`config.mk`:
```
export PLATFORM = ihp-sg13g2
export DESIGN_NAME = trigger_window_sched_flat
export DESIGN_NICKNAME = d
export VERILOG_FILES = /design/src/rtl/trigger_window_sched_if.sv /design/src/rtl/trigger_window_sched.sv /design/src/flat_wrapper.sv
export SDC_FILE = /design/constraint.sdc
export NUM_CORES = 1
export LEC_CHECK = 0
export BUFFER_PORTS_ARGS = -buffer_cell sg13g2_buf_2
export CAP_MARGIN = 20
export CORE_ASPECT_RATIO = 1.75
export CORE_MARGIN = 20
export CORE_UTILIZATION = 30
export DETAILED_ROUTE_END_ITERATION = 10
export PLACE_DENSITY = 0.5
export SETUP_SLACK_MARGIN = 0.2
export SYNTH_ARGS = -nofsm -noshare
export SYNTH_HDL_FRONTEND = slang
export SYNTH_SLANG_ARGS = --single-unit
```
`constraint.sdc`:
```
create_clock -name clk -period 3.49 [get_ports clk]
set_clock_uncertainty 0.15 [all_clocks]
set_input_delay 0.698 -clock clk [delete_from_list [all_inputs] [get_ports clk]]
set_output_delay 0.698 -clock clk [all_outputs]
set_load 0.01 [all_outputs]
```
`src/rtl/trigger_window_sched_if.sv`:
```
// Window handshake bus between the trigger window scheduler and the matching engine.
interface trigger_window_sched_if #(
  parameter int WIDTH    = 12,
  parameter int ID_WIDTH = 12
);
  logic                win_valid;
  logic                win_ready;
  logic [WIDTH-1:0]    win_start;
  logic [WIDTH-1:0]    win_end;
  logic [ID_WIDTH-1:0] win_evt_id;

  modport master (
    output win_valid, win_start, win_end, win_evt_id,
    input  win_ready
  );

  modport slave (
    input  win_valid, win_start, win_end, win_evt_id,
    output win_ready
  );
endinterface

```
`src/rtl/trigger_window_sched.sv`:
```
// Queues trigger time stamps and computes rollover-aware search windows
// with one shared adder, presenting each window over a valid/ready bus.
//
// state   | meaning
// IDLE    | no work; pops the FIFO head when one is queued
// START   | adder computes window start from the trigger time
// END     | adder computes window end from the registered start
// PRESENT | window held on the bus until accepted
module trigger_window_sched #(
  parameter int WIDTH    = 12,
  parameter int DEPTH    = 4,
  parameter int ID_WIDTH = 12
) (
  input  logic                 clk,
  input  logic                 rst_n,
  input  logic                 enable,
  input  logic                 trig_valid,
  input  logic [WIDTH-1:0]     trig_time,
  input  logic [WIDTH-1:0]     search_offset,
  input  logic [WIDTH-1:0]     window_width,
  input  logic [WIDTH-1:0]     rollover,
  trigger_window_sched_if.master win,
  output logic                 fifo_full,
  output logic                 trig_lost,
  output logic [7:0]           lost_cnt,
  input  logic                 lost_clr
);
  localparam int AW = $clog2(DEPTH);
  localparam int CW = AW + 1;

  typedef enum logic [1:0] {S_IDLE, S_START, S_END, S_PRESENT} state_t;

  state_t              state_q, state_d;
  logic [WIDTH-1:0]    mem_time_q [DEPTH];
  logic [WIDTH-1:0]    mem_time_d [DEPTH];
  logic [ID_WIDTH-1:0] mem_id_q   [DEPTH];
  logic [ID_WIDTH-1:0] mem_id_d   [DEPTH];
  logic [AW-1:0]       wr_ptr_q, wr_ptr_d, rd_ptr_q, rd_ptr_d;
  logic [CW-1:0]       cnt_q, cnt_d;
  logic                fifo_full_q, fifo_full_d;
  logic [ID_WIDTH-1:0] evt_cnt_q, evt_cnt_d;
  logic [WIDTH-1:0]    work_time_q, work_time_d;
  logic [ID_WIDTH-1:0] work_id_q, work_id_d;
  logic                win_valid_q, win_valid_d;
  logic [WIDTH-1:0]    win_start_q, win_start_d;
  logic [WIDTH-1:0]    win_end_q, win_end_d;
  logic [ID_WIDTH-1:0] win_evt_id_q, win_evt_id_d;
  logic                trig_lost_q, trig_lost_d;
  logic [7:0]          lost_cnt_q, lost_cnt_d;

  logic             fifo_empty, xfer, pop, push_req, push, drop;
  logic [WIDTH-1:0] add_a, add_b, add_sum, add_res, headroom;

  always_comb begin
    fifo_empty = (cnt_q == '0);
    xfer       = (state_q == S_PRESENT) && win.win_ready;
    pop        = !fifo_empty && ((state_q == S_IDLE) || xfer);
    push_req   = trig_valid && enable;
    // a full FIFO still takes a trigger when the head leaves on the same edge
    push       = push_req && (!fifo_full_q || pop);
    drop       = push_req && fifo_full_q && !pop;

    add_a    = (state_q == S_END) ? win_start_q  : work_time_q;
    add_b    = (state_q == S_END) ? window_width : search_offset;
    headroom = rollover - add_a;
    add_sum  = add_a + add_b;
    add_res  = (headroom >= add_b) ? add_sum : add_sum - rollover - WIDTH'(1);

    mem_time_d   = mem_time_q;
    mem_id_d     = mem_id_q;
    wr_ptr_d     = wr_ptr_q;
    rd_ptr_d     = rd_ptr_q;
    cnt_d        = cnt_q;
    evt_cnt_d    = evt_cnt_q;
    work_time_d  = work_time_q;
    work_id_d    = work_id_q;
    state_d      = state_q;
    win_start_d  = win_start_q;
    win_end_d    = win_end_q;
    win_evt_id_d = win_evt_id_q;
    trig_lost_d  = trig_lost_q;
    lost_cnt_d   = lost_cnt_q;

    if (push) begin
      mem_time_d[wr_ptr_q] = trig_time;
      mem_id_d[wr_ptr_q]   = evt_cnt_q;
      wr_ptr_d             = wr_ptr_q + AW'(1);
      evt_cnt_d            = evt_cnt_q + ID_WIDTH'(1);
    end
    if (pop) begin
      work_time_d = mem_time_q[rd_ptr_q];
      work_id_d   = mem_id_q[rd_ptr_q];
      rd_ptr_d    = rd_ptr_q + AW'(1);
    end
    case ({push, pop})
      2'b10:   cnt_d = cnt_q + CW'(1);
      2'b01:   cnt_d = cnt_q - CW'(1);
      default: cnt_d = cnt_q;
    endcase
    fifo_full_d = (cnt_d == CW'(DEPTH));

    case (state_q)
      S_IDLE:    if (pop) state_d = S_START;
      S_START: begin
        win_start_d = add_res;
        state_d     = S_END;
      end
      S_END: begin
        win_end_d    = add_res;
        win_evt_id_d = work_id_q;
        state_d      = S_PRESENT;
      end
      S_PRESENT: if (xfer) state_d = pop ? S_START : S_IDLE;
      default:   state_d = S_IDLE;
    endcase
    win_valid_d = (state_d == S_PRESENT);

    if (lost_clr) begin
      trig_lost_d = 1'b0;
      lost_cnt_d  = 8'd0;
    end else if (drop) begin
      trig_lost_d = 1'b1;
      if (lost_cnt_q != 8'hFF) lost_cnt_d = lost_cnt_q + 8'd1;
    end
  end

  always_ff @(posedge clk or negedge rst_n) begin
    if (!rst_n) begin
      state_q      <= S_IDLE;
      mem_time_q   <= '{default: '0};
      mem_id_q     <= '{default: '0};
      wr_ptr_q     <= '0;
      rd_ptr_q     <= '0;
      cnt_q        <= '0;
      fifo_full_q  <= 1'b0;
      evt_cnt_q    <= '0;
      work_time_q  <= '0;
      work_id_q    <= '0;
      win_valid_q  <= 1'b0;
      win_start_q  <= '0;
      win_end_q    <= '0;
      win_evt_id_q <= '0;
      trig_lost_q  <= 1'b0;
      lost_cnt_q   <= 8'd0;
    end else begin
      state_q      <= state_d;
      mem_time_q   <= mem_time_d;
      mem_id_q     <= mem_id_d;
      wr_ptr_q     <= wr_ptr_d;
      rd_ptr_q     <= rd_ptr_d;
      cnt_q        <= cnt_d;
      fifo_full_q  <= fifo_full_d;
      evt_cnt_q    <= evt_cnt_d;
      work_time_q  <= work_time_d;
      work_id_q    <= work_id_d;
      win_valid_q  <= win_valid_d;
      win_start_q  <= win_start_d;
      win_end_q    <= win_end_d;
      win_evt_id_q <= win_evt_id_d;
      trig_lost_q  <= trig_lost_d;
      lost_cnt_q   <= lost_cnt_d;
    end
  end

  assign win.win_valid  = win_valid_q;
  assign win.win_start  = win_start_q;
  assign win.win_end    = win_end_q;
  assign win.win_evt_id = win_evt_id_q;
  assign fifo_full      = fifo_full_q;
  assign trig_lost      = trig_lost_q;
  assign lost_cnt       = lost_cnt_q;
endmodule

```
`src/flat_wrapper.sv`:
```
// flat-port wrapper written by rule: the top's interface ports become plain ports
module trigger_window_sched_flat 
#(
  parameter int WIDTH    = 12,
  parameter int DEPTH    = 4,
  parameter int ID_WIDTH = 12
)
  (clk, rst_n, enable, trig_valid, trig_time, search_offset, window_width, rollover, fifo_full, trig_lost, lost_cnt, lost_clr, win_win_valid, win_win_start, win_win_end, win_win_evt_id, win_win_ready);
  trigger_window_sched_if #(.WIDTH(WIDTH), .ID_WIDTH(ID_WIDTH)) win_i ();
  input  logic clk;
  input  logic rst_n;
  input  logic enable;
  input  logic trig_valid;
  input  logic [WIDTH-1:0] trig_time;
  input  logic [WIDTH-1:0] search_offset;
  input  logic [WIDTH-1:0] window_width;
  input  logic [WIDTH-1:0] rollover;
  output logic fifo_full;
  output logic trig_lost;
  output logic [7:0] lost_cnt;
  input  logic lost_clr;
  output wire logic [$bits(win_i.win_valid)-1:0] win_win_valid;
  output wire logic [$bits(win_i.win_start)-1:0] win_win_start;
  output wire logic [$bits(win_i.win_end)-1:0] win_win_end;
  output wire logic [$bits(win_i.win_evt_id)-1:0] win_win_evt_id;
  input wire logic [$bits(win_i.win_ready)-1:0] win_win_ready;
  assign win_win_valid = win_i.win_valid;
  assign win_win_start = win_i.win_start;
  assign win_win_end = win_i.win_end;
  assign win_win_evt_id = win_i.win_evt_id;
  assign win_i.win_ready = win_win_ready;
  trigger_window_sched #(.WIDTH(WIDTH), .DEPTH(DEPTH), .ID_WIDTH(ID_WIDTH)) u_core (.clk(clk), .rst_n(rst_n), .enable(enable), .trig_valid(trig_valid), .trig_time(trig_time), .search_offset(search_offset), .window_width(window_width), .rollover(rollover), .win(win_i), .fifo_full(fifo_full), .trig_lost(trig_lost), .lost_cnt(lost_cnt), .lost_clr(lost_clr));
endmodule
```
* Yosys cells after proc, flatten, opt, wreduce, memory -nomap -nowiden
Index checks and enable logic that the tools add are counted.
** Cells by class
- Bitwise gates (word level) :: 2
- Add/sub/neg operators :: 10
- Equal/unequal tests :: 8
- Reduce and logical (&&, ||, !) cells :: 17
- Order comparisons :: 4
- Multiplexer cells :: 23
** Operators by type and width (number)
- 48-bit bitwise mux :: 2
- 12-bit 2-to-1 mux :: 8
- 12-bit binary-select mux with 2-bit select :: 2
- 12-bit demux with 2-bit select :: 1
- 8-bit 2-to-1 mux :: 3
- 12-bit subtractor :: 2
- 12-bit by 1-bit adder with 12-bit output, second input constant :: 1
- 12-bit adder :: 1
- 12-bit greater-or-equal comparator :: 1
- 12-bit by 1-bit subtractor with 12-bit output, second input constant :: 1
- 8-bit by 1-bit adder with 8-bit output, second input constant :: 1
- 2-bit equality test, second input constant :: 4
- 8-bit inequality test, second input constant :: 1
- 2-bit one-hot mux with 4 select lines :: 1
- 1-bit logical AND :: 7
- 3-bit greater-or-equal comparator, second input constant :: 2
- 2-bit inverter with 3-bit output :: 2
- 3-bit one-hot mux with 2 select lines :: 1
- 2-bit by 1-bit adder with 2-bit output, second input constant :: 2
- 2-bit by 1-bit equality test with 1-bit output, second input constant :: 2
- 2-bit 2-to-1 mux :: 2
- 2-bit nonzero test :: 2
- 3-bit by 1-bit adder with 3-bit output, second input constant :: 1
- 3-bit equality test, second input constant :: 1
- 8 further kinds :: 13
** Word-level totals
- Output and inout bits :: 47
- Register bits after elaboration :: 188
- Logic and storage cells :: 86
- Input bits :: 54

* Logic depth before layout (Yosys ltp)
- Word-level depth :: 9
- Depth in mapped cells :: 20
- Depth with buffers taken out :: 15

* Least setup slack after synthesis
Ideal clock, no wire load.
- Path kind :: input to register
- Start :: input port window_width[0]
- End :: register u_core.win_end_q[11], in the netlist u_core.win.win_end[11]
- Library setup time :: 128 ps
- Arrival time :: 2538 ps
- Setup slack :: 674 ps
- Path buffers :: 1
- Stages on the path :: 16
- Data required time :: 3212 ps
- Cell sequence :: nand2_1 mux2_1 a221oi_1 a22oi_1 or2_1 buf_4 o21ai_1 xor2_1 o21ai_1 o21ai_1 nand4_1 nand3_1 a21o_1 nand4_1 xnor2_1 o21ai_1
** Between the ends
- Cells in the longest elaborated chain, start to end :: 5
- Elaborated cells on any way between the ends :: 6
- Those cells by class :: 3 x add/sub; 1 x order compare; 2 x mux
** RTL lines
- start, declared :: line flat_wrapper.sv:16 : input logic [WIDTH-1:0] window_width;
- 12-bit 2-to-1 mux (*) :: line trigger_window_sched.sv:64 : add_b = (state_q == S_END) ? window_width : search_offset;
- 12-bit adder :: line trigger_window_sched.sv:66 : add_sum = add_a + add_b;
- 12-bit subtractor :: line trigger_window_sched.sv:67 : add_res = (headroom >= add_b) ? add_sum : add_sum - rollover - WIDTH'(1);
- 12-bit by 1-bit subtractor with 12-bit output :: line trigger_window_sched.sv:67
- 12-bit 2-to-1 mux (*) :: line trigger_window_sched.sv:67
- end signal, assigned :: line trigger_window_sched.sv:158 : win_end_q <= win_end_d;
- end, declared :: line trigger_window_sched.sv:46 : logic [WIDTH-1:0] win_end_q, win_end_d;
Mark *: on every way between the ends. The rest lies on a longest branch, timed or not.
A chain may end at the register's enable or synchronous reset.

* Final worst setup path
- Start :: register u_core.state_q[0]
- End :: register u_core.win_start_q[11], in the netlist u_core.win.win_start[11]
** Between the ends
- Cells in the longest elaborated chain, start to end :: 6
- Elaborated cells on any way between the ends :: 10
- Those cells by class :: 4 x add/sub; 1 x order compare; 2 x eq/ne; 3 x mux
** RTL lines
- start, declared :: line trigger_window_sched.sv:33 : state_t state_q, state_d;
- start signal, assigned :: line trigger_window_sched.sv:146 : state_q <= state_d;
- 2-bit equality test :: line trigger_window_sched.sv:63, trigger_window_sched.sv:64
- 12-bit 2-to-1 mux (on tied branches) :: line trigger_window_sched.sv:63, trigger_window_sched.sv:64
- 12-bit adder :: line trigger_window_sched.sv:66
- 12-bit subtractor :: line trigger_window_sched.sv:67
- 12-bit by 1-bit subtractor with 12-bit output :: line trigger_window_sched.sv:67
- 12-bit 2-to-1 mux :: line trigger_window_sched.sv:67
- end signal, assigned :: line trigger_window_sched.sv:157 : win_start_q <= win_start_d;
- end, declared :: line trigger_window_sched.sv:45 : logic [WIDTH-1:0] win_start_q, win_start_d;
Parallel ways exist; a longest one is shown, timed or not.

==> flow_summary.toml <==
[cells_and_area]
drive_above_1_share = 0.145
nets = 1270
syn2layout_area_growth_pct = 17.9
stdcell_count = 1218
n_fill_cell = 3949
diodes = 0

[logic_synthesis]
synthFlopType = "dfrbpq_1"
syn_area_sq_um = 19300
synth.area.top_cells = "dfrbpq_1 (48%), mux2_1 (15%), mux4_1 (4.7%), xnor2_1 (4.4%), nand2_1 (3.8%)"
yosysSeqAreaShare = 0.478
synth_nets = 1077
synth-warning-count = 1
yosys.area.top_type_share = 0.478
netlist_instances = 1023
yosysMostFrequentCell = "dfrbpq_1"
synth_commonest_cells = "dfrbpq_1 (188), mux2_1 (161), nand2_1 (102)"
ys_ff_latch = 188
ys_types = 36
avgSynthCellArea_sq_um = 18.8
yosysTopAreaCell = "dfrbpq_1"

[timing]
drv_fanout = 1
worst_pin_slew_ps = 563
finalHoldViolations = 0
rsz0062_at_grt = "no"
final.setup.tns_ps = 0
final_max_slew_viol_count = 0
max_freq_ghz = 0.334
fin_crit_ps = 3000
period_share = 0.859
slew_headroom = 0.776
setup-violations-final = 0

[placed_design]
place_hpwl_mm = 30.9
io_buffer_count = 100
routabilityCongestion = 0.523
dp.cells = 1148

[route]
first_iter_violations = 429
ant_nets = 0
wl_metal2_mm = 23.0
routed_wl_mm = 39.7
wire_per_inst_um = 32.6
vias = 7940
first_pass_iters = 5
dr_wl_metal4_um = 723
wl_metal3_mm = 16.0
via_per_inst = 6.52
highest_layer = "Metal5"
drc = 0

[clock_tree]
cts_buffers = 49
cts_tree = "done"
path_clk_slew_ps = 20
hold_buffers = 0
insertion_delay_ps = 300
cts_max_level = 5
cts-root-buf = "buf_16"
clock_path_buffers = 3
cts.sinks = 188

[die]
taps = 0
die_y_um = 375
die_w_um = 232
coreArea_sq_um = 62800
ios = 101
die-area_sq_um = 86900
rows = 87
start_util = 0.307

[global_routing]
grt_pass1_wl_mm = 59.9
antenna_found_initial = 0
grt_use_total = 0.0601
grt_max_degree = 17
grt_pass1_vias = 8246
overflow = 0

[flow_run]
drv_cap = 0

[min_path]
min_path_cells = 2
hold_class = "flop to flop"

[run_status]
status = "finished, violations left"
violations = "max-fanout violations"

[critical_path]
endpoint_kind = "flop"
cp_data_arrival_time_ps = 3000
crit_fanout = 8
r2r_cells = 19
cp.required_ps = 3490
cp-start-kind = "flop"
crit_type = "flop to flop"

[pwr]
ir_worst_vdd_mv = 17.8
leakage_nw = 2660
power_density_nw_per_um2 = 507
repair_timing:
| action | CTS | global route |
|---|---|---|
| resized for setup | 0 | 11 |
| setup buffers | 0 | 17 |
| setup endpoints to repair | 0 | 21 |
path summary, 6_finish.rpt:
kind,startpoint,endpoint,slack [ps]
worst max-delay path,u_core.state_q[0]$_DFF_PN0_,u_core.win.win_start[11]$_DFFE_PN0P_,490
worst min-delay path,u_core.win.win_end[5]$_DFFE_PN0P_,u_core.win.win_end[5]$_DFFE_PN0P_,130
worst max register to register,u_core.state_q[0]$_DFF_PN0_,u_core.win.win_start[11]$_DFFE_PN0P_,490
worst min register to register,u_core.win.win_end[5]$_DFFE_PN0P_,u_core.win.win_end[5]$_DFFE_PN0P_,130
max in group asynchronous,rst_n,u_core.mem_id_q[11]$_DFFE_PN0P_,1890
min in group asynchronous,rst_n,u_core.trig_lost$_DFFE_PN0P_,550
sequential cells by signal, summed over array words and instances, names as in the netlist, 2 cells and up:
name	count
u_core.win.win_start	12
u_core.win.win_end	12
u_core.mem_time_q	48
u_core.work_time_q	12
u_core.rd_ptr_q	2
u_core.evt_cnt_q	12
u_core.mem_id_q	48
u_core.win.win_evt_id	12
u_core.work_id_q	12
u_core.lost_cnt	8
u_core.cnt_q	3
u_core.state_q	2
u_core.wr_ptr_q	2
metrics by stage:
step	area [sq um]	hold WS, ps	setup WS, ps	power [mW]	util
global placement	20300	122	186	8.61	0.323
global route	22700	142	203	12.2	0.362
CTS	22500	132	216	11.5	0.359
detailed placement	20300	125	164	8.64	0.323
floorplan	19300	112	674	7.49	-
finish	22700	129	492	11.5	0.362
logic make-up after synthesis:
group | synth area share
DFF | 0.478
and+or+nand+nor | 0.137
AOI/OAI and AO/OA | 0.0723
muxes | 0.199
xor gates and xnor gates | 0.0671
buffers and inverters | 0.0466
where the power goes:
group | internal, mW | switching [mW]
clock network | 2.04 | 0.798
logic | 2.16 | 2.19
registers | 3.98 | 0.350
metal layers:
metal   vias up  track usage
Metal1     4134            -
Metal2     3682        0.162
Metal3      121       0.0865
Metal4        3     0.000199
Metal5        -            0
layout make-up:
type | instances | area [sq um] | share of cell area
sequential | 188 | 9210 | 0.405
multi-input combinational | 720 | 9190 | 0.404
clock buffer | 49 | 2220 | 0.0978
timing repair buffer | 223 | 1890 | 0.0831
inverter | 34 | 187 | 0.00823
clock inverter | 4 | 21.8 | 0.000958
worst max-delay path, stage by stage (launching register included):
cell	delay, ps
dfrbpq_1	210
nand2b_2	110
buf_8	80
buf_2	140
buf_2	160
buf_1	220
mux2_1	280
xnor2_1	150
buf_1	110
o21ai_1	60
or3_1	110
a21oi_1	60
nor4_1	260
or2_1	130
o21ai_1	70
nand2_1	70
buf_8	100
nand4_1	140
xnor2_1	140
o21ai_1	90
cells in the final DEF, fill, tap and decap left out, types with 11 or more instances in the layout:
| cell | n |
|---|---|
| buf_1 | 107 |
| o21ai_1 | 68 |
| a21o_1 | 12 |
| xnor2_1 | 59 |
| dfrbpq_1 | 188 |
| buf_16 | 49 |
| mux4_1 | 24 |
| inv_1 | 37 |
| and2_1 | 17 |
| or2_1 | 15 |
| nor2_1 | 49 |
| nand2_1 | 102 |
| a221oi_1 | 11 |
| nand3_1 | 39 |
| xor2_1 | 30 |
| mux2_1 | 159 |
| a21oi_1 | 40 |
| buf_2 | 112 |
| nor3_1 | 23 |
(Power assumes the default switching activity.)
